This run uses the IHP SG13G2 PDK with a modified .lib file. The gates' delay, capacitance and power values were changed, so the results differ from those of the original IHP SG13G2. The other PDK files (.lef, .gds, wire RC) are unchanged.

`src/rtl/bus_master_ctrl_pkg.sv`:
```
// Shared types and constants for the bus master interface controller.
package bus_master_ctrl_pkg;

   // Controller states
   typedef enum logic [1:0] {
      ST_IDLE   = 2'b00,
      ST_REQ    = 2'b01,
      ST_ACCESS = 2'b10,
      ST_WAIT   = 2'b11
   } bus_if_state_t;

   // Bus direction encodings
   localparam logic READ  = 1'b1;
   localparam logic WRITE = 1'b0;

   // Default word address / data widths
   localparam int WORD_ADDR_W = 30;
   localparam int WORD_DATA_W = 32;

   // Width of the WAIT-state timeout counter
   localparam int TMO_CNT_W = 8;

   // True in the WAIT cycle that exhausts the timeout budget; limit 0 never expires
   function automatic logic tmo_expired(input logic [TMO_CNT_W-1:0] cnt,
                                        input int unsigned         limit);
      return (limit != 0) && (cnt == TMO_CNT_W'(limit - 1));
   endfunction

endpackage

```
`src/rtl/bus_master_ctrl_if.sv`:
```
// Master-side bus signals between one controller and the arbiter / slave mux.
interface bus_master_ctrl_if #(
   parameter int ADDR_W = 30,
   parameter int DATA_W = 32
);
   logic              bus_req_;
   logic              bus_grnt_;
   logic              bus_as_;
   logic              bus_rw;
   logic [ADDR_W-1:0] bus_addr;
   logic [DATA_W-1:0] bus_wr_data;
   logic [DATA_W-1:0] bus_rd_data;
   logic              bus_rdy_;

   // Controller side
   modport master (
      output bus_req_, bus_as_, bus_rw, bus_addr, bus_wr_data,
      input  bus_grnt_, bus_rd_data, bus_rdy_
   );

   // Arbiter / slave side
   modport slave (
      input  bus_req_, bus_as_, bus_rw, bus_addr, bus_wr_data,
      output bus_grnt_, bus_rd_data, bus_rdy_
   );
endinterface

```
`src/rtl/bus_master_ctrl.sv`:
```
// Bus master interface controller: turns single-word core requests into one
// arbitrated address-strobe transaction, with optional WAIT-state timeout.
module bus_master_ctrl
   import bus_master_ctrl_pkg::*;
#(
   parameter int          ADDR_W  = WORD_ADDR_W,
   parameter int          DATA_W  = WORD_DATA_W,
   parameter int unsigned TIMEOUT = 255
) (
   input  logic              clk,
   input  logic              reset,
   input  logic              core_as_,
   input  logic              core_rw,
   input  logic [ADDR_W-1:0] core_addr,
   input  logic [DATA_W-1:0] core_wr_data,
   input  logic              core_flush,
   output logic              core_busy,
   output logic              core_done,
   output logic              core_err,
   output logic [DATA_W-1:0] core_rd_data,
   bus_master_ctrl_if.master bus
);

   bus_if_state_t          state;
   logic [TMO_CNT_W-1:0]   tmo_cnt;
   logic                   tmo_hit;

   // Timeout condition for the current WAIT cycle
   always_comb begin
      tmo_hit = tmo_expired(tmo_cnt, TIMEOUT);
   end

   // WAIT-state counter: cleared in ACCESS, counts each WAIT cycle without ready
   always_ff @(posedge clk or negedge reset) begin
      if (!reset) begin
         tmo_cnt <= '0;
      end else if (state == ST_ACCESS) begin
         tmo_cnt <= '0;
      end else if (state == ST_WAIT && bus.bus_rdy_) begin
         tmo_cnt <= tmo_cnt + TMO_CNT_W'(1);
      end
   end

   // Transaction FSM with registered core and bus outputs
   always_ff @(posedge clk or negedge reset) begin
      if (!reset) begin
         state           <= ST_IDLE;
         core_busy       <= 1'b0;
         core_done       <= 1'b0;
         core_err        <= 1'b0;
         core_rd_data    <= '0;
         bus.bus_req_    <= 1'b1;
         bus.bus_as_     <= 1'b1;
         bus.bus_rw      <= READ;
         bus.bus_addr    <= '0;
         bus.bus_wr_data <= '0;
      end else begin
         core_done <= 1'b0;
         core_err  <= 1'b0;
         unique case (state)
            ST_IDLE: begin
               // A completion pulse cycle never accepts a new request
               if (!core_as_ && !core_done && !core_err) begin
                  bus.bus_rw      <= core_rw;
                  bus.bus_addr    <= core_addr;
                  bus.bus_wr_data <= core_wr_data;
                  bus.bus_req_    <= 1'b0;
                  core_busy       <= 1'b1;
                  state           <= ST_REQ;
               end
            end
            ST_REQ: begin
               // Grant outranks a same-cycle flush
               if (!bus.bus_grnt_) begin
                  bus.bus_as_ <= 1'b0;
                  state       <= ST_ACCESS;
               end else if (core_flush) begin
                  bus.bus_req_ <= 1'b1;
                  core_busy    <= 1'b0;
                  state        <= ST_IDLE;
               end
            end
            ST_ACCESS, ST_WAIT: begin
               // ACCESS and WAIT share completion; only WAIT can time out
               bus.bus_as_ <= 1'b1;
               if (!bus.bus_rdy_) begin
                  if (bus.bus_rw != WRITE) begin
                     core_rd_data <= bus.bus_rd_data;
                  end
                  core_done    <= 1'b1;
                  core_busy    <= 1'b0;
                  bus.bus_req_ <= 1'b1;
                  state        <= ST_IDLE;
               end else if (state == ST_WAIT && tmo_hit) begin
                  core_rd_data <= '0;
                  core_err     <= 1'b1;
                  core_busy    <= 1'b0;
                  bus.bus_req_ <= 1'b1;
                  state        <= ST_IDLE;
               end else begin
                  state <= ST_WAIT;
               end
            end
            default: state <= ST_IDLE;
         endcase
      end
   end

endmodule

```
`src/flat_wrapper.sv`:
```
// flat-port wrapper written by rule: the top's interface ports become plain ports
module bus_master_ctrl_flat import bus_master_ctrl_pkg::*;
#(
   parameter int          ADDR_W  = WORD_ADDR_W,
   parameter int          DATA_W  = WORD_DATA_W,
   parameter int unsigned TIMEOUT = 255
)
  (clk, reset, core_as_, core_rw, core_addr, core_wr_data, core_flush, core_busy, core_done, core_err, core_rd_data, bus_bus_req_, bus_bus_as_, bus_bus_rw, bus_bus_addr, bus_bus_wr_data, bus_bus_grnt_, bus_bus_rd_data, bus_bus_rdy_);
  bus_master_ctrl_if #(.ADDR_W(ADDR_W), .DATA_W(DATA_W)) bus_i ();
  input  logic clk;
  input  logic reset;
  input  logic core_as_;
  input  logic core_rw;
  input  logic [ADDR_W-1:0] core_addr;
  input  logic [DATA_W-1:0] core_wr_data;
  input  logic core_flush;
  output logic core_busy;
  output logic core_done;
  output logic core_err;
  output logic [DATA_W-1:0] core_rd_data;
  output wire logic [$bits(bus_i.bus_req_)-1:0] bus_bus_req_;
  output wire logic [$bits(bus_i.bus_as_)-1:0] bus_bus_as_;
  output wire logic [$bits(bus_i.bus_rw)-1:0] bus_bus_rw;
  output wire logic [$bits(bus_i.bus_addr)-1:0] bus_bus_addr;
  output wire logic [$bits(bus_i.bus_wr_data)-1:0] bus_bus_wr_data;
  input wire logic [$bits(bus_i.bus_grnt_)-1:0] bus_bus_grnt_;
  input wire logic [$bits(bus_i.bus_rd_data)-1:0] bus_bus_rd_data;
  input wire logic [$bits(bus_i.bus_rdy_)-1:0] bus_bus_rdy_;
  assign bus_bus_req_ = bus_i.bus_req_;
  assign bus_bus_as_ = bus_i.bus_as_;
  assign bus_bus_rw = bus_i.bus_rw;
  assign bus_bus_addr = bus_i.bus_addr;
  assign bus_bus_wr_data = bus_i.bus_wr_data;
  assign bus_i.bus_grnt_ = bus_bus_grnt_;
  assign bus_i.bus_rd_data = bus_bus_rd_data;
  assign bus_i.bus_rdy_ = bus_bus_rdy_;
  bus_master_ctrl #(.ADDR_W(ADDR_W), .DATA_W(DATA_W), .TIMEOUT(TIMEOUT)) u_core (.clk(clk), .reset(reset), .core_as_(core_as_), .core_rw(core_rw), .core_addr(core_addr), .core_wr_data(core_wr_data), .core_flush(core_flush), .core_busy(core_busy), .core_done(core_done), .core_err(core_err), .core_rd_data(core_rd_data), .bus(bus_i));
endmodule
```
`config.mk`:
```
export PLATFORM = ihp-sg13g2
export DESIGN_NAME = bus_master_ctrl_flat
export DESIGN_NICKNAME = d
export VERILOG_FILES = /design/src/rtl/bus_master_ctrl_pkg.sv /design/src/rtl/bus_master_ctrl_if.sv /design/src/rtl/bus_master_ctrl.sv /design/src/flat_wrapper.sv
export SDC_FILE = /design/constraint.sdc
export NUM_CORES = 1
export LEC_CHECK = 0
export BUFFER_PORTS_ARGS = -buffer_cell sg13g2_buf_2
export CORE_UTILIZATION = 45
export CTS_CLUSTER_DIAMETER = 120
export DETAILED_ROUTE_END_ITERATION = 6
export LIB_FILES = /design/modified/sg13g2_stdcell_typ_1p20V_25C.lib
export PLACE_DENSITY = 0.75
export SYNTH_ARGS = -nofsm -noshare
export SYNTH_HDL_FRONTEND = slang
export SYNTH_SLANG_ARGS = --single-unit
```
`constraint.sdc`:
```
create_clock -name clk -period 1.81 [get_ports clk]
set_input_delay 0.181 -clock clk [delete_from_list [all_inputs] [get_ports clk]]
set_output_delay 0.181 -clock clk [all_outputs]
set_load 0.02 [all_outputs]
```
`ihp-sg13g2_excerpts/config.mk`:
```
# Excerpt of ihp-sg13g2/config.mk
# The design's config.mk overrides what is set with ?=.
export DONT_USE_CELLS += \
sg13g2_lgcp_1 \
sg13g2_sighold \
sg13g2_slgcp_1 \
sg13g2_dfrbp_2
export IO_PLACER_V ?= Metal2
export IO_PLACER_H ?= Metal3
export CORE_MARGIN ?= 17.5
export PLACE_DENSITY ?= 0.65
export MIN_ROUTING_LAYER    ?= Metal2
export MAX_ROUTING_LAYER    ?= Metal5
```
`ihp-sg13g2_excerpts/tech.lef`:
```
# Excerpt of ihp-sg13g2/lef/sg13g2_tech.lef
LAYER Metal1
  TYPE ROUTING ;
  DIRECTION HORIZONTAL ;
  PITCH 0.42 ;
  WIDTH 0.16 ;
END Metal1
LAYER Metal2
  TYPE ROUTING ;
  DIRECTION VERTICAL ;
  PITCH 0.48 ;
  WIDTH 0.20 ;
END Metal2
LAYER Metal3
  TYPE ROUTING ;
  DIRECTION HORIZONTAL ;
  PITCH 0.42 ;
  WIDTH 0.20 ;
END Metal3
LAYER Metal4
  TYPE ROUTING ;
  DIRECTION VERTICAL ;
  PITCH 0.48 ;
  WIDTH 0.20 ;
END Metal4
LAYER Metal5
  TYPE ROUTING ;
  DIRECTION HORIZONTAL ;
  PITCH 0.42 ;
  WIDTH 0.20 ;
END Metal5
# Excerpt of ihp-sg13g2/lef/sg13g2_stdcell.lef
SITE CoreSite
  CLASS CORE ;
  SIZE 0.48 BY 3.78 ;
END CoreSite
```
`ihp-sg13g2_excerpts/setRC.tcl`:
```
# Excerpt of ihp-sg13g2/setRC.tcl
# Resistance in kohm and capacitance in pF, per um of wire. Final timing uses extracted values instead.
set_layer_rc -layer Metal2 -resistance 2.53519E-03 -capacitance 1.69121E-04
set_layer_rc -layer Metal3 -resistance 1.54329E-03 -capacitance 1.82832E-04
set_layer_rc -layer Metal4 -resistance 6.31424E-04 -capacitance 1.66454E-04
set_layer_rc -layer Metal5 -resistance 6.84051E-04 -capacitance 8.57431E-05
set_wire_rc -signal -resistance 2.07259E-03 -capacitance 1.73072E-04
set_wire_rc -clock -resistance 2.48603E-03 -capacitance 1.44812E-04
```
`ihp-sg13g2_excerpts/modified/cells.lib`:
```
/* Modified .lib (not the original IHP SG13G2 values) */
/* An excerpt, not the whole library; the values are the modified ones that the flow read. It holds,
   for a selection of cell families, the type with the most total area after synthesis of the first
   run. It also covers part of the worst setup path after synthesis of the first run. Delay tables
   are given for some arcs of that path, cut to the rows and columns near its slews and loads. The
   other tables are samples, cut to their first index points. Other cells, attributes and tables are
   omitted. */
/* /design/modified/sg13g2_stdcell_typ_1p20V_25C.lib (modified) */
library (sg13g2_stdcell_typ_1p20V_25C) {
  delay_model : table_lookup;
  capacitive_load_unit (1,pf);
  leakage_power_unit : "1pW";
  time_unit : "1ns";
  voltage_unit : "1V";
  input_threshold_pct_fall : 50;
  input_threshold_pct_rise : 50;
  nom_voltage : 1.2;
  output_threshold_pct_fall : 50;
  output_threshold_pct_rise : 50;
  slew_lower_threshold_pct_fall : 20;
  slew_lower_threshold_pct_rise : 20;
  slew_upper_threshold_pct_fall : 80;
  slew_upper_threshold_pct_rise : 80;
  power_lut_template (POWER_7x7ds1) {
    variable_1 : input_transition_time;
    variable_2 : total_output_net_capacitance;
  }
  lu_table_template (TIMING_DELAY_7x7ds1) {
    variable_1 : input_net_transition;
    variable_2 : total_output_net_capacitance;
  }
  power_lut_template (passive_POWER_7x1ds1) {
    variable_1 : input_transition_time;
  }
  cell (sg13g2_a21oi_1) {
    area : 9.072;
    cell_leakage_power : 93.8711;
    pin (Y) {
      direction : "output";
      function : "!((A1*A2)+B1)";
      timing () {
        related_pin : "A1";
        timing_sense : negative_unate;
        timing_type : combinational;
        cell_rise (TIMING_DELAY_7x7ds1) {
          index_1 ("0.0186, 0.0966, 0.174");
          index_2 ("0.001, 0.0234, 0.039");
          values ( \
            "0.0910058, 0.346684, 0.521348", \
            "0.140937, 0.409654, 0.585141", \
            "0.168269, 0.462597, 0.640316" \
          );
        }
      }
    }
    pin (A1) {
      direction : "input";
      capacitance : 0.00232072;
      rise_capacitance : 0.00229916;
      fall_capacitance : 0.00234228;
    }
    pin (A2) {
      direction : "input";
      capacitance : 0.00234811;
      rise_capacitance : 0.00238378;
      fall_capacitance : 0.00231243;
    }
    pin (B1) {
      direction : "input";
      capacitance : 0.00221628;
      rise_capacitance : 0.00227058;
      fall_capacitance : 0.002162;
    }
  }
  cell (sg13g2_and2_1) {
    area : 9.072;
    cell_leakage_power : 105.96;
    pin (X) {
      direction : "output";
      function : "(A*B)";
      timing () {
        related_pin : "A";
        timing_sense : positive_unate;
        timing_type : combinational;
        cell_rise (TIMING_DELAY_7x7ds1) {
          index_1 ("0.0186, 0.0966");
          index_2 ("0.001, 0.0234");
          values ( \
            "0.120661, 0.245849", \
            "0.179247, 0.306206" \
          );
        }
      }
    }
    pin (A) {
      direction : "input";
      capacitance : 0.00211032;
      rise_capacitance : 0.00211183;
      fall_capacitance : 0.00210881;
    }
    pin (B) {
      direction : "input";
      capacitance : 0.00210498;
      rise_capacitance : 0.00214928;
      fall_capacitance : 0.00206067;
    }
  }
  cell (sg13g2_buf_8) {
    area : 23.5872;
    cell_leakage_power : 976.693;
    pin (X) {
      direction : "output";
      function : "A";
      timing () {
        related_pin : "A";
        timing_sense : positive_unate;
        timing_type : combinational;
        cell_rise (TIMING_DELAY_7x7ds1) {
          index_1 ("0.174, 0.3294, 0.6408");
          index_2 ("0.001, 0.1872");
          values ( \
            "0.231821, 0.380742", \
            "0.301534, 0.459203", \
            "0.397653, 0.574051" \
          );
        }
      }
    }
    pin (A) {
      direction : "input";
      capacitance : 0.00659565;
      rise_capacitance : 0.00670581;
      fall_capacitance : 0.00648549;
    }
  }
  cell (sg13g2_dfrbpq_1) {
    area : 48.9888;
    cell_leakage_power : 556.462;
    pin (Q) {
      direction : "output";
      function : "IQ";
      timing () {
        related_pin : "CLK";
        timing_sense : non_unate;
        timing_type : rising_edge;
        cell_fall (TIMING_DELAY_7x7ds1) {
          index_1 ("0.0186, 0.0966");
          index_2 ("0.001, 0.0234");
          values ( \
            "0.225256, 0.305312", \
            "0.280165, 0.360405" \
          );
        }
      }
    }
    pin (CLK) {
      direction : "input";
      capacitance : 0.00301895;
      rise_capacitance : 0.00323659;
      fall_capacitance : 0.00276504;
      internal_power () {
        rise_power (passive_POWER_7x1ds1) {
          index_1 ("0.0186, 0.0966");
          values ( \
            "0.0079537, 0.00767556" \
          );
        }
      }
    }
    pin (D) {
      direction : "input";
      capacitance : 0.00154739;
      rise_capacitance : 0.00153639;
      fall_capacitance : 0.00155839;
    }
    pin (RESET_B) {
      direction : "input";
      capacitance : 0.00554446;
      rise_capacitance : 0.00555528;
      fall_capacitance : 0.00553543;
    }
    ff (IQ,IQN) {
      clear : "RESET_B'";
      clocked_on : "CLK";
      next_state : "D";
    }
  }
  cell (sg13g2_inv_1) {
    area : 5.4432;
    cell_leakage_power : 83.7943;
    pin (Y) {
      direction : "output";
      function : "!(A)";
      timing () {
        related_pin : "A";
        timing_sense : negative_unate;
        timing_type : combinational;
        cell_rise (TIMING_DELAY_7x7ds1) {
          index_1 ("0.0186, 0.0966");
          index_2 ("0.001, 0.0234, 0.039");
          values ( \
            "0.0341374, 0.140929, 0.212707", \
            "0.0661234, 0.211449, 0.286088" \
          );
        }
      }
    }
    pin (A) {
      direction : "input";
      capacitance : 0.00240866;
      rise_capacitance : 0.00245213;
      fall_capacitance : 0.0023652;
    }
  }
  cell (sg13g2_mux2_1) {
    area : 18.144;
    cell_leakage_power : 288.217;
    pin (X) {
      direction : "output";
      function : "(!S*A0)+(S*A1)";
      timing () {
        related_pin : "A0";
        timing_sense : positive_unate;
        timing_type : combinational;
        cell_rise (TIMING_DELAY_7x7ds1) {
          index_1 ("0.0186, 0.0966");
          index_2 ("0.001, 0.0234, 0.039");
          values ( \
            "0.0948702, 0.179673, 0.232977", \
            "0.137516, 0.222718, 0.276138" \
          );
        }
      }
      internal_power () {
        related_pin : "S";
        rise_power (POWER_7x7ds1) {
          index_1 ("0.0186, 0.0966, 0.174");
          index_2 ("0.001, 0.0234");
          values ( \
            "0.00526453, 0.00548527", \
            "0.00521155, 0.0054211", \
            "0.00519345, 0.00536194" \
          );
        }
      }
    }
    pin (A0) {
      direction : "input";
      capacitance : 0.00211322;
      rise_capacitance : 0.00214549;
      fall_capacitance : 0.00208094;
    }
    pin (A1) {
      direction : "input";
      capacitance : 0.0021923;
      rise_capacitance : 0.00222444;
      fall_capacitance : 0.00216016;
    }
    pin (S) {
      direction : "input";
      capacitance : 0.00383824;
      rise_capacitance : 0.00387341;
      fall_capacitance : 0.00380306;
    }
  }
  cell (sg13g2_nand2b_2) {
    area : 14.5152;
    pin (Y) {
      direction : "output";
      function : "!(!A_N*B)";
      timing () {
        related_pin : "A_N";
        timing_sense : positive_unate;
        timing_type : combinational;
        cell_fall (TIMING_DELAY_7x7ds1) {
          index_1 ("0.0186, 0.0966, 0.174");
          index_2 ("0.001, 0.0468, 0.078");
          values ( \
            "0.112846, 0.252232, 0.341665", \
            "0.163999, 0.303686, 0.393234", \
            "0.199042, 0.340448, 0.430029" \
          );
        }
      }
    }
    pin (A_N) {
      direction : "input";
      capacitance : 0.00200171;
      rise_capacitance : 0.0020312;
      fall_capacitance : 0.00197222;
    }
    pin (B) {
      direction : "input";
      capacitance : 0.00511025;
      rise_capacitance : 0.00519463;
      fall_capacitance : 0.00502588;
    }
  }
  cell (sg13g2_nand3_1) {
    area : 9.072;
    cell_leakage_power : 126.418;
    pin (Y) {
      direction : "output";
      function : "!(A*B*C)";
    }
    pin (A) {
      direction : "input";
      capacitance : 0.00262059;
      rise_capacitance : 0.00265332;
      fall_capacitance : 0.00258786;
    }
    pin (B) {
      direction : "input";
      capacitance : 0.00273864;
      rise_capacitance : 0.00283457;
      fall_capacitance : 0.0026427;
    }
    pin (C) {
      direction : "input";
      capacitance : 0.00271104;
      rise_capacitance : 0.00282123;
      fall_capacitance : 0.00260086;
    }
  }
  cell (sg13g2_nor3_1) {
    area : 9.072;
    cell_leakage_power : 135.019;
    pin (Y) {
      direction : "output";
      function : "!(A+B+C)";
    }
    pin (A) {
      direction : "input";
      capacitance : 0.00280021;
      rise_capacitance : 0.00276222;
      fall_capacitance : 0.00283819;
    }
    pin (B) {
      direction : "input";
      capacitance : 0.0028107;
      rise_capacitance : 0.00280176;
      fall_capacitance : 0.00281965;
    }
    pin (C) {
      direction : "input";
      capacitance : 0.00269585;
      rise_capacitance : 0.00276785;
      fall_capacitance : 0.00262385;
    }
  }
  cell (sg13g2_nor4_2) {
    area : 21.7728;
    pin (Y) {
      direction : "output";
      function : "!(A+B+C+D)";
      timing () {
        related_pin : "A";
        timing_sense : negative_unate;
        timing_type : combinational;
        cell_rise (TIMING_DELAY_7x7ds1) {
          index_1 ("0.0186, 0.0966");
          index_2 ("0.001, 0.0468");
          values ( \
            "0.122324, 0.424725", \
            "0.150326, 0.453332" \
          );
        }
      }
    }
    pin (A) {
      direction : "input";
      capacitance : 0.00535576;
      rise_capacitance : 0.00529389;
      fall_capacitance : 0.00541762;
    }
    pin (B) {
      direction : "input";
      capacitance : 0.00531696;
      rise_capacitance : 0.00530082;
      fall_capacitance : 0.00533309;
    }
    pin (C) {
      direction : "input";
      capacitance : 0.00527502;
      rise_capacitance : 0.00530114;
      fall_capacitance : 0.00524889;
    }
    pin (D) {
      direction : "input";
      capacitance : 0.00514659;
      rise_capacitance : 0.00531837;
      fall_capacitance : 0.00497481;
    }
  }
  cell (sg13g2_o21ai_1) {
    area : 9.072;
    cell_leakage_power : 181.095;
    pin (Y) {
      direction : "output";
      function : "!((A1+A2)*B1)";
      timing () {
        related_pin : "A1";
        timing_sense : negative_unate;
        timing_type : combinational;
        cell_fall (TIMING_DELAY_7x7ds1) {
          index_1 ("0.0186, 0.0966");
          index_2 ("0.001, 0.0234");
          values ( \
            "0.0713678, 0.217731", \
            "0.112747, 0.271895" \
          );
        }
      }
      internal_power () {
        related_pin : "B1";
        rise_power (POWER_7x7ds1) {
          index_1 ("0.0186, 0.0966, 0.174");
          index_2 ("0.001, 0.0234");
          values ( \
            "0.00153626, 0.00200214", \
            "0.00139714, 0.00178803", \
            "0.00153165, 0.00165681" \
          );
        }
      }
    }
    pin (A1) {
      direction : "input";
      capacitance : 0.00384357;
      rise_capacitance : 0.00394917;
      fall_capacitance : 0.00373797;
    }
    pin (A2) {
      direction : "input";
      capacitance : 0.00380828;
      rise_capacitance : 0.0040214;
      fall_capacitance : 0.00359517;
    }
    pin (B1) {
      direction : "input";
      capacitance : 0.00365898;
      rise_capacitance : 0.00376157;
      fall_capacitance : 0.00355639;
    }
  }
  cell (sg13g2_or4_1) {
    area : 14.5152;
    cell_leakage_power : 114.18;
    pin (X) {
      direction : "output";
      function : "(A+B+C+D)";
      timing () {
        related_pin : "A";
        timing_sense : positive_unate;
        timing_type : combinational;
        cell_rise (TIMING_DELAY_7x7ds1) {
          index_1 ("0.0186, 0.0966, 0.174");
          index_2 ("0.001, 0.0234, 0.039");
          values ( \
            "0.0763315, 0.155026, 0.204955", \
            "0.125012, 0.203533, 0.253479", \
            "0.158651, 0.238568, 0.288332" \
          );
        }
      }
    }
    pin (A) {
      direction : "input";
      capacitance : 0.00251021;
      rise_capacitance : 0.00252299;
      fall_capacitance : 0.00249744;
    }
    pin (B) {
      direction : "input";
      capacitance : 0.00242224;
      rise_capacitance : 0.00245628;
      fall_capacitance : 0.0023882;
    }
    pin (C) {
      direction : "input";
      capacitance : 0.00239046;
      rise_capacitance : 0.00243991;
      fall_capacitance : 0.00234102;
    }
    pin (D) {
      direction : "input";
      capacitance : 0.00231082;
      rise_capacitance : 0.00241197;
      fall_capacitance : 0.00220967;
    }
  }
}
```
# results with the modified .lib
Word-level counts from Yosys, hierarchy flattened
Cells that the tools add are included.
- flip-flop bits (word level): 110
- equal/unequal tests: 11
- muxes and demuxes: 30
- $add $sub $neg: 1
- reductions and logical operators: 17
- operators with widths (operator ; number):
    two-way mux 32 bit ; 3
    two-way mux 1 bit ; 16
    two-way mux 8 bit ; 2
    two-way mux 2 bit ; 5
    adder 8 x 1 -> 8 bit (second input constant) ; 1
    equality test 8 bit (second input constant) ; 1
    != test 2 bit (second input constant) ; 3
    one-hot mux 1 bit (3 select lines) ; 2
    one-hot mux 2 bit (3 select lines) ; 1
    AND reduction 2 bit ; 3
    nonzero test 2 bit ; 3
    equality test 2 bit (second input constant) ; 2
    logical AND 1 bit ; 4
    != test 2 x 1 -> 1 bit (second input constant) ; 2
    AND reduction 4 bit ; 1
    logical NOT 1 bit ; 3
    != test 3 x 2 -> 1 bit (second input constant) ; 1
    != test 3 bit (second input constant) ; 1
    AND reduction 3 bit ; 1
    equality test 2 x 1 -> 1 bit (second input constant) ; 1
    logical NOT 2 bit ; 1
    one-hot mux 1 bit (2 select lines) ; 1
    OR reduction 2 bit ; 1

Depth between registers and ports, before layout
Gate-level depths: netlist of the first run.
- depth after elaboration: 5
- gate-level depth with buffers: 7
- depth with buffers taken out: 4

Worst setup path after synthesis of the first run
No wires, ideal clock.
- path type: flip-flop to flip-flop
- start point: register u_core.tmo_cnt[0]
- end point: register u_core.core_rd_data[0]
- data arrival time: 1352 ps
- setup slack: 266 ps
- path buffers: 2
- data required time: 1618 ps
- stages on the path, launching flop included: 6
- library setup time: 192 ps
- path through: dfrbpq_1 buf_8 nand2b_2 nor4_2 buf_8 o21ai_1
- cells in the longest elaborated chain, start to end: 4
- ends and longest elaborated chain (what ; RTL line ; text):
    start: declaration ; bus_master_ctrl.sv:25 ; logic [TMO_CNT_W-1:0] tmo_cnt;
    start signal: assignment ; bus_master_ctrl.sv:40 ; tmo_cnt <= tmo_cnt + TMO_CNT_W'(1);
    equality test 8 bit ; bus_master_ctrl_pkg.sv:26 ; return (limit != 0) && (cnt == TMO_CNT_W'(limit - 1));
    logical AND 1 bit ; bus_master_ctrl.sv:94 ; end else if (state == ST_WAIT && tmo_hit) begin
    != test 2 x 1 -> 1 bit (no source line) ; -- ;
    AND reduction 3 bit (no source line) ; -- ;
    end signal: assignment ; bus_master_ctrl.sv:88 ; core_rd_data <= bus.bus_rd_data;
    end: declaration ; bus_master_ctrl.sv:20 ; output logic [DATA_W-1:0] core_rd_data,
Every way passes these cells.
A chain may end at the register's enable or synchronous reset.

The excerpt's cells in the synthesized netlist of the first run
- cells by type (cell type ; number ; area of all instances (µm²)):
    dfrbpq_1 ; 110 ; 5388.8
    mux2_1 ; 64 ; 1161.2
    o21ai_1 ; 75 ; 680.4
    nand3_1 ; 39 ; 353.8
    buf_8 ; 7 ; 165.1
    or4_1 ; 5 ; 72.6
    a21oi_1 ; 5 ; 45.4
    inv_1 ; 7 ; 38.1
    nor3_1 ; 4 ; 36.3
    and2_1 ; 3 ; 27.2
    nor4_2 ; 1 ; 21.8
    nand2b_2 ; 1 ; 14.5
    types not in the excerpt (13) ; 50 ; 479.0
    total ; 371 ; 8484.1

Slew, load and delay along the worst setup path after synthesis of the first run
No wires, ideal clock.
- path type: flip-flop to flip-flop
- launch clock arrival: 0.0000 ns
- arcs (cell type ; pins ; edges ; input transition (ns) ; load (pF) ; arc delay (ns)):
    dfrbpq_1 ; CLK -> Q ; rise -> fall ; 0.0000 ; 0.0065 ; 0.2318
    buf_8 ; A -> X ; fall -> fall ; 0.0441 ; 0.0210 ; 0.1613
    nand2b_2 ; A_N -> Y ; fall -> fall ; 0.0476 ; 0.0082 ; 0.1539
    nor4_2 ; A -> Y ; fall -> rise ; 0.0666 ; 0.0320 ; 0.3443
    buf_8 ; A -> X ; rise -> rise ; 0.3648 ; 0.0395 ; 0.3455
    o21ai_1 ; A1 -> Y ; rise -> fall ; 0.0933 ; 0.0016 ; 0.1149
- data arrival time: 1.3516 ns
- data required time: 1.6181 ns
- setup slack: 0.2665 ns

# results with the modified .lib
==> results of run 1 <==
==> logic make-up after synthesis <==
logic type	after synthesis	share of synthesized area [%]
AOI/OAI and AO/OA	83	9.003
muxes	64	13.69
and+or+nand+nor	78	8.918
buffers and inverters	36	4.876
DFF	110	63.52
==> worst paths after layout <==
path | startpoint | end | depth (start not counted)
max in group clk | u_core.state[1] | u_core.core_rd_data[29] | 5
max reg2reg | u_core.state[1] | u_core.core_rd_data[29] | 5
min in group asynchronous | reset | u_core.bus.bus_addr[8] | 2
min reg2reg | u_core.bus.bus_wr_data[5] | u_core.bus.bus_wr_data[5] | 1
max | reset | u_core.core_rd_data[17] | 4
min | core_flush | u_core.bus.bus_req_ | 4
==> report_power, final <==
group | internal [mW] | total [mW] | switching [mW]
clock | 0.435 | 1.01 | 0.573
combinational | 0.983 | 2.74 | 1.76
sequential | 3.45 | 3.87 | 0.421
total | 4.87 | 7.62 | 2.75
==> registers in the layout, summed over array words and instances, names as in the netlist <==
signal and cells:
u_core.tmo_cnt 8, u_core.core_err 1, u_core.bus.bus_rw 1, u_core.core_busy 1, u_core.state 2, u_core.bus.bus_addr 30, u_core.core_rd_data 32, u_core.bus.bus_as_ 1
u_core.core_done 1, u_core.bus.bus_req_ 1, u_core.bus.bus_wr_data 32
==> metal layers <==
layer   part of all wire [%]  vias to the layer above  global-route usage (%)
Metal1                     -                     2165                       -
Metal2                    58                     2085                   29.06
Metal3                    37                      169                   13.83
Metal4                   4.2                        4                  0.3834
Metal5                 0.030                        -                       0
==> cell type report <==
type                    instances  area share [%]
flip-flops and latches        110           42.43
repair buffers                381           32.71
clock buffers                  19           3.312
multi-input cells             225           21.10
inverters                       8          0.4568
==> worst max-delay path, stage by stage <==
cell and delay [ns]:
dlygate4sd3_1 0.67, buf_2 0.25, buf_2 0.36, buf_1 0.56
==> repair_timing <==
item / CTS / global route
hold endpoints to repair: 100 / 0
hold buffers: 98 / 0
setup endpoints to repair: 1 / 65
setup buffers: 0 / 2
resized for setup: 5 / 19
==> per-stage QoR <==
step | hold WS (ns) | util [%] | worst slack [ns] | cells | instance area, µm²
CTS | 0.01227 | 69.62 | 0.04047 | 741 | 12600
floorplan | 0.3226 | - | 0.2665 | 371 | 8484
global placement | 0.4281 | 58.33 | 0.1336 | 624 | 10560
global route | 0.02623 | 70.23 | -0.004539 | 743 | 12710
finish | 0.03267 | 70.23 | 0.06790 | 743 | 12710
detailed placement | 0.4288 | 58.33 | 0.03797 | 624 | 10560
==> placed cells by master (no fill, tap or decap), types with 5 or more instances in the layout <==
master	instances
nand2b_1	5
nand2_1	8
or4_1	5
dfrbpq_1	108
buf_4	7
a21oi_1	5
dlygate4sd3_1	97
buf_1	53
mux2_1	64
nand3_1	39
o21ai_1	75
buf_8	18
inv_1	6
buf_2	223
==> results.yml, run 1 <==
drt:
  aggregate_routed_wire_length_um: 23500
  detail_route.wirelength.metal2_um: 13740
  route.metal3.wl_um: 8765
  post_drt_wl_per_cell_um: 31.63
  detailroute.via_count: 4423
  detailed_routing_iteration_count_for_the_pre_antenna_repair_pass: 4
  vias_per_cell: 5.953
  ant_nets: 0
  metal4_wire_length_um: 995
  drt_iter0_drc: 247
  drc_violation_count_after_routing: 0
synthesis:
  netlist_instances: 371
  synth_largest_type_area_fraction_pct: 63.52
  total_nets_after_synthesis: 472
  yosys_warnings: 1
  synth-main-ff-cell: "dfrbpq_1"
  post_synth_instance_area_um2: 8484
  yosysMostFrequentCell: "dfrbpq_1"
  yosys.area.top_type: "dfrbpq_1"
  ys_seq_elements: 110
  postSynthAreaPerCell_um2: 22.87
  post_synth_num_cell_types: 25
  synth.top_cells.by_area: "dfrbpq_1 (64%), mux2_1 (14%), o21ai_1 (8.0%)"
  ys_top_cells_by_count: "dfrbpq_1 (110), o21ai_1 (75), mux2_1 (64)"
  sequential_fraction_of_the_synthesis_area_pct: 63.52
worst_setup_path:
  crit_path_dat_ns: 2.02
  timing.reg2reg.setup_slack_ns: 0.09
  worst_ep_required_time_ns: 2.09
  startpoint_type: "primary input"
  timing.critical_path.to_type: "async pin"
  cp_max_fo: 8
  crit_type: "in2async"
pwr:
  totalPowerFinal_mw: 7.623
  power_density_nw_per_um2: 599.8
  vdd_drop_max_mv: 7.282
  static-leakage-power_nw: 531.8
layout:
  filler_cell_count: 747
  n_antenna_cell: 0
  final_net_count: 844
  ff_latch_area_um2: 5392
  flow.area_growth_from_synthesis_pct: 49.81
  final_layout_size_suffix_gt1_share_pct: 34.32
  multi_input_comb_area_um2: 2682
placed_design:
  finalWeightedCongestion: 0.5818
  dp.final_hpwl_um: 16340
  number_of_port_buffers: 200
global_route:
  first_pass_grt_wire_length_um: 34110
  groute.usage.overall_pct: 10.38
  number_of_antenna_violations_at_the_first_check_in_global_routing: 0
  gr-total-overflow: 0
  grt_max_degree: 17
  grt_pass1_vias: 4500
sta:
  max-slew-margin-rel_pct: 79.60
  worst_slew_pin_slew_ns: 0.5114
  timing.final.crit_period_ns: 1.742
  timing.fmax_mhz: 574.0
  final_hold_viol_count: 0
  fanout_violations: 1
  report.final.setup_viol: 0
  clock_skew_ns: 0.006561
  setup_total_negative_slack_ns: 0
  report.final.slew_viol_count: 0
  grt_setup_unrepaired: "true"
  min_period_over_period_pct: 96.25
die:
  fp.dieArea_um2: 29690
  well_tap_count: 0
  floorplan.initialDensity_pct: 46.88
  standard_cell_row_count: 35
  die_width_um: 172.3
  design.portCount: 201
  fp.coreArea_um2: 18100
  die_y_um: 172.3
clocking:
  clk-insertion-delay-late_ns: 0.67
  clk_pin_slew_ns: 0.08
  h_tree_depth_reported_by_cts: 4
  tritoncts_clock_tree: "done"
  clkSinkCount: 110
  buffer_type_at_the_clock_tree_root: "buf_4"
  clock_tree.buffer_depth: 2
  cts-buffers-inserted: 17
worst_hold_path:
  min-delay-path-class: "in2reg"
status:
  failing_checks: "fanout limit"
  outcome: "complete, but fails checks"
flow_run:
  cap_violations: 0
Power figures use the tool's default switching activity.
==> run 2: changes to the inputs <==
--- a/config.mk
+++ b/config.mk
@@ -6,6 +6,7 @@
 export NUM_CORES = 1
 export LEC_CHECK = 0
 export BUFFER_PORTS_ARGS = -buffer_cell sg13g2_buf_2
+export CORE_ASPECT_RATIO = 0.5
 export CORE_UTILIZATION = 45
 export CTS_CLUSTER_DIAMETER = 120
 export DETAILED_ROUTE_END_ITERATION = 6
# results with the modified .lib
==> run 2 against run 1 <==
The flow still finishes with violations (fanout limit). Worst hold slack worse by 0.0053 ns. Clock skew down 0.0022 ns. Final area is 2.8% higher. Sequential power about the same. Core utilization is 1.1 points higher. Via count fell by 1.3%. Combinational power is essentially flat. Total power increased by 5.7%. Worst setup slack better by 0.048 ns. Wire length fell by 0.89%. Critical path depth unchanged. Largest cell class unchanged.
==> results.yml, run 2 (same netlist as run 1, synthesis figures left out) <==
sta:
  report.final.setup_viol: 0
  final_hold_viol_count: 0
  report.final.slew_viol_count: 0
  max-slew-margin-rel_pct: 82.36
  timing.final.crit_period_ns: 1.694
  timing.fmax_mhz: 590.2
  min_period_over_period_pct: 93.60
  fanout_violations: 1
  worst_slew_pin_slew_ns: 0.4424
  clock_skew_ns: 0.004382
worst_setup_path:
  setup.worst_path.start: "u_core.bus.bus_rw"
  crit_path_dat_ns: 2.05
  crit_path_frequent_cell: "o21ai_1"
  reg2regPathDepth: 4
  regToRegEndpoint: "u_core.core_rd_data[27]"
  timing.critical_path.to_type: "register"
  worst_ep_required_time_ns: 2.16
  timing.reg2reg.setup_slack_ns: 0.12
  startpoint_type: "register"
  crit_chain: "buf_2 > buf_1 > o21ai_1 > o21ai_1"
  slowest_delay_ns: 0.42
  critical_path.slowest_cell: "buf_1"
  cp_max_fo: 7
  crit_type: "reg2reg"
  crit_end: "u_core.core_rd_data[27]"
  critical_path.reg2reg.startpoint: "u_core.bus.bus_rw"
clocking:
  clk_pin_slew_ns: 0.07
  buffer_type_at_the_clock_tree_root: "buf_8"
  h_tree_depth_reported_by_cts: 4
  cts-buffers-inserted: 17
  clock_tree.buffer_depth: 2
  tritoncts_clock_tree: "done"
  clkSinkCount: 110
  clk-insertion-delay-late_ns: 0.57
die:
  die_width_um: 229.2
  fp.dieArea_um2: 30270
  well_tap_count: 0
  design.portCount: 201
  floorplan.initialDensity_pct: 46.30
  die_y_um: 132.1
  fp.coreArea_um2: 18330
  standard_cell_row_count: 25
worst_hold_path:
  min-delay-path-class: "in2reg"
pwr:
  static-leakage-power_nw: 531.7
  power.share.switching_pct: 34.78
  p_comb_share_pct: 33.8
  p_seq_share_pct: 47.7
  totalPowerFinal_mw: 8.060
  total_switching_power_mw: 2.803
  internal_power_mw: 5.256
  vdd_drop_max_mv: 11.23
  power_density_nw_per_um2: 616.6
  clock_power_share_pct: 18.5
layout:
  largest_registers: "u_core.bus.bus_wr_data (32), u_core.core_rd_data (32), u_core.bus.bus_addr (30)"
  final_net_count: 848
  layout.cells.most_common: "buf_2"
  final_layout_size_suffix_gt1_share_pct: 34.54
  n_antenna_cell: 0
  filler_cell_count: 756
  final_cell_count_no_fill: 747
  flow.area_growth_from_synthesis_pct: 54.06
  layout.cells.most_common_list: "buf_2 (225), dfrbpq_1 (110), dlygate4sd3_1 (95)"
  finish.utilization_pct: 71.33
drt:
  drc_violation_count_after_routing: 0
  post_drt_wl_per_cell_um: 31.18
  detailed_routing_iteration_count_for_the_pre_antenna_repair_pass: 5
  drt_iter0_drc: 326
  aggregate_routed_wire_length_um: 23300
  vias_per_cell: 5.846
  ant_nets: 0
  detailroute.via_count: 4367
global_route:
  metal4_usage_pct: 0.6797
  number_of_antenna_violations_at_the_first_check_in_global_routing: 0
  gr-max-usage-layer: "Metal2"
  grt_max_degree: 17
  grt_pass1_vias: 4499
  groute.layer.metal3.usage_pct: 12.64
  gr-total-overflow: 0
  grt_use_metal2_pct: 28.16
  first_pass_grt_wire_length_um: 34080
  groute.usage.overall_pct: 9.931
placed_design:
  numPlacedInstances: 627
  number_of_port_buffers: 200
  dp.final_hpwl_um: 15930
  finalWeightedCongestion: 0.5400
flow_run:
  cap_violations: 0
status:
  outcome: "complete, but fails checks"
  failing_checks: "fanout limit"
-- run 2: metrics by stage --
step | hold WS, ns | cell area (µm²) | TNS, ns | setup slack (ns)
detailed placement | 0.4297 | 10580 | -2.672 | -0.1544
CTS | 0.002435 | 12950 | -0.7426 | -0.06129
floorplan | 0.3226 | 8484 | 0 | 0.2665
finish | 0.02736 | 13070 | 0 | 0.1158
global placement | 0.4287 | 10580 | -1.267 | -0.07968
global route | 0.03561 | 13070 | -0.06407 | -0.02060
-- run 2: final cells by class --
class	count	area [µm²]	area share, %
multi-input combinational	225	2691	20.59
clock buffer	19	778.4	5.955
timing repair buffer	385	4159	31.82
sequential	110	5389	41.23
inverter	8	54.43	0.4164
-- run 2: timing repair --
item,4_1_cts,5_1_grt
hold buffers,95,0
hold endpoints to repair,95,0
setup buffers,0,6
gates cloned,0,0
endpoints found under the setup margin,56,78
resized for setup,6,18
pin swaps,0,2
-- run 2: worst min-delay path by stage --
stage / end / slack, ns / start / depth (start not counted)
detailed placement: u_core.bus.bus_addr[29] / 0.43 / u_core.bus.bus_addr[29] / 1
finish: u_core.bus.bus_as_ / 0.03 / bus_bus_grnt_ / 3
global placement: u_core.bus.bus_addr[5] / 0.43 / u_core.bus.bus_addr[5] / 1
floorplan: u_core.bus.bus_addr[0] / 0.32 / reset / 0
global route: u_core.bus.bus_req_ / 0.04 / core_as_ / 4
CTS: u_core.bus.bus_as_ / 0.002 / bus_bus_grnt_ / 3
-- run 2: power groups by stage --
stage | Combinational (mW) | Clock, mW | Sequential (mW)
4_1_cts | 2.66 | 1.51 | 3.82
2_1_floorplan | 0.953 | 0 | 4.38
5_1_grt | 2.96 | 1.61 | 3.94
3_3_place_gp | 2.46 | 0 | 3.85
6_report | 2.72 | 1.49 | 3.85
3_5_place_dp | 2.55 | 0 | 3.86
-- run 2: metal layers --
layer	up-vias	wire length, µm	part of all wire, %
Metal3	139	7999	34
Metal5	-	18	0.077
Metal1	2172	-	-
Metal4	2	1095	4.7
Metal2	2054	14180	61
-- run 2: critical path, delay by kind of cell (launching register included) --
kind / cells / cell delay [ns]
compound gates: 2 / 0.46
flops: 1 / 0.32
buf+inv: 2 / 0.69
==> run 3: changes to the inputs <==
--- a/config.mk
+++ b/config.mk
@@ -5,6 +5,7 @@
 export SDC_FILE = /design/constraint.sdc
 export NUM_CORES = 1
 export LEC_CHECK = 0
+export ABC_AREA = 1
 export BUFFER_PORTS_ARGS = -buffer_cell sg13g2_buf_2
 export CORE_ASPECT_RATIO = 0.5
 export CORE_UTILIZATION = 45
@@ -12,6 +13,8 @@
 export DETAILED_ROUTE_END_ITERATION = 6
 export LIB_FILES = /design/modified/sg13g2_stdcell_typ_1p20V_25C.lib
 export PLACE_DENSITY = 0.75
+export SETUP_SLACK_MARGIN = 0.15
 export SYNTH_ARGS = -nofsm -noshare
 export SYNTH_HDL_FRONTEND = slang
 export SYNTH_SLANG_ARGS = --single-unit
+export TNS_END_PERCENT = 50
# results with the modified .lib
==> run 3 against run 2 <==
Sequential power hardly changed. Largest power group unchanged. Total power fell by 4.1%. The flow still finishes with violations (fanout limit). Synthesized cell count shrank 0.54%. Clock power about the same. Core utilization down 0.87 points.
==> results.yml, run 3 <==
clocking:
  cts-buffers-inserted: 17
  clk-insertion-delay-late_ns: 0.58
  clk_pin_slew_ns: 0.07
  clock_tree.buffer_depth: 2
  buffer_type_at_the_clock_tree_root: "buf_8"
  clkSinkCount: 110
  h_tree_depth_reported_by_cts: 4
  tritoncts_clock_tree: "done"
layout:
  layout.cell_area.non_filler_um2: 12820
  final_layout_size_suffix_gt1_share_pct: 42.03
  layout.cells.most_common: "buf_2"
  final_net_count: 829
  filler_cell_count: 752
  largest_registers: "u_core.bus.bus_wr_data (32), u_core.core_rd_data (32), u_core.bus.bus_addr (30)"
  layout.cells.most_common_list: "buf_2 (222), dfrbpq_1 (108), dlygate4sd3_1 (97)"
  n_antenna_cell: 0
  flow.area_growth_from_synthesis_pct: 52.98
sta:
  min_period_over_period_pct: 90.14
  fanout_violations: 1
  worst_slew_pin_slew_ns: 0.4706
  report.final.setup_viol: 0
  setup_ws_ns: 0.1784
  timing.final.crit_period_ns: 1.632
  clock_skew_ns: 0.005067
  max-slew-margin-rel_pct: 81.23
  grt_setup_unrepaired: "true"
  timing.fmax_mhz: 612.9
  final_hold_viol_count: 0
  setup_total_negative_slack_ns: 0
  worst_hold_slack_ns: 0.00001027
  report.final.slew_viol_count: 0
status:
  failing_checks: "fanout limit"
  outcome: "complete, but fails checks"
synthesis:
  synth_largest_type_area_fraction_pct: 64.33
  total_nets_after_synthesis: 470
  yosysMostFrequentCell: "dfrbpq_1"
  ys_seq_elements: 110
  post_synth_num_cell_types: 19
  ys_top_cells_by_count: "dfrbpq_1 (110), nand2_1 (66), mux2_1 (62)"
  synth-main-ff-cell: "dfrbpq_1"
  synth.top_cells.by_area: "dfrbpq_1 (64%), mux2_1 (13%), nand2_2 (5.8%)"
  post_synth_instance_area_um2: 8377
  netlist_instances: 369
  yosys.area.top_type: "dfrbpq_1"
  yosys_warnings: 1
  postSynthAreaPerCell_um2: 22.70
  sequential_fraction_of_the_synthesis_area_pct: 64.33
die:
  well_tap_count: 0
  floorplan.initialDensity_pct: 46.05
  fp.coreArea_um2: 18190
  standard_cell_row_count: 25
  fp.dieArea_um2: 29970
  design.portCount: 201
  die_y_um: 131.5
  die_width_um: 228.0
worst_setup_path:
  crit_path_dat_ns: 2.04
  critical_path.slowest_cell: "buf_2"
  startpoint_type: "register"
  crit_path_frequent_cell: "buf_2"
  slowest_delay_ns: 0.32
  cp_max_fo: 7
  worst_ep_required_time_ns: 2.22
  timing.critical_path.to_type: "register"
  crit_type: "reg2reg"
  crit_chain: "nor2_1 > nand2b_1 > nor2b_2 > buf_2 > buf_2 > mux2_1"
flow_run:
  cap_violations: 0
drt:
  metal4_wire_length_um: 602
  drt_iter0_drc: 213
  ant_nets: 0
  top_layer_used: "Metal5"
  drc_violation_count_after_routing: 0
  detail_route.wirelength.metal2_um: 12880
  vias_per_cell: 5.359
  detailed_routing_iteration_count_for_the_pre_antenna_repair_pass: 4
  route.metal3.wl_um: 6998
  post_drt_wl_per_cell_um: 28.13
  detailroute.via_count: 3901
  aggregate_routed_wire_length_um: 20480
global_route:
  groute.usage.overall_pct: 8.943
  first_pass_grt_wire_length_um: 30240
  gr-total-overflow: 0
  grt_max_degree: 17
  number_of_antenna_violations_at_the_first_check_in_global_routing: 0
  grt_pass1_vias: 4102
pwr:
  static-leakage-power_nw: 544.7
  power_density_nw_per_um2: 602.9
  vdd_drop_max_mv: 7.174
placed_design:
  pre_cts_ws_ns: 0.1032
  dpl-instance-area_um2: 10310
  finalWeightedCongestion: 0.5229
  dp.final_hpwl_um: 14210
  number_of_port_buffers: 200
worst_hold_path:
  min-delay-path-class: "in2reg"
[run 3: cell type report]
cell class,count,area (µm²),area share [%]
Sequential cell,110,5392,42.08
Timing Repair Buffer,354,3972,30.99
Multi-Input combinational cell,225,2560,19.98
Clock buffer,19,778.4,6.074
Inverter,20,112.5,0.8778
[run 3: metrics by stage]
| stage | util [%] | power, mW | std cells |
|---|---|---|---|
| 2_1_floorplan | - | 5.200 | 369 |
| 3_3_place_gp | 56.69 | 6.045 | 610 |
| 3_5_place_dp | 56.69 | 6.106 | 610 |
| 4_1_cts | 69.76 | 7.662 | 727 |
| 5_1_grt | 70.45 | 8.146 | 728 |
| 6_report | 70.45 | 7.726 | 728 |
[run 3: cells by family after synthesis]
group / after synthesis / synth area share (%)
simple gates: 157 / 16.48
buf+inv: 34 / 5.112
flops: 110 / 64.33
compound gates: 6 / 0.6498
mux: 62 / 13.43
[run 3: layer usage]
| layer | up-vias | GRT usage [%] |
|---|---|---|
| Metal5 | - | 0 |
| Metal4 | 2 | 0.4110 |
| Metal3 | 81 | 11.31 |
| Metal2 | 1816 | 25.69 |
| Metal1 | 2002 | - |
[run 3: repair_timing]
action	in CTS	in global routing
hold buffers	96	1
resized for setup	5	20
endpoints found under the setup margin	45	88
setup buffers	2	0
endpoints found under the hold margin	99	1
pin swaps	1	1
[run 3: power by group]
group,internal [mW],switching (mW)
clock,0.836,0.639
sequential,3.44,0.382
combinational,0.912,1.51
total,5.19,2.54
[run 3: path summary, 6_finish.rpt]
path / start / to / slack [ns] / cells after the start
min in group asynchronous: reset / u_core.bus.bus_addr[17] / 0.07 / 1
max reg2reg: u_core.core_done / u_core.bus.bus_addr[21] / 0.18 / 6
min reg2reg: u_core.tmo_cnt[4] / u_core.tmo_cnt[4] / 0.43 / 2
max: u_core.core_done / u_core.bus.bus_addr[21] / 0.18 / 6
min: core_flush / u_core.state[0] / 0.00001 / 4
max in group asynchronous: reset / u_core.core_rd_data[12] / 0.90 / 3
[run 3: critical path, delay by kind of cell, from the launching register on]
family / cells / cell delay [ns]
buffers and inverters: 2 / 0.58
flip-flops: 1 / 0.30
multiplexers: 1 / 0.25
AND/OR/NAND/NOR: 3 / 0.34
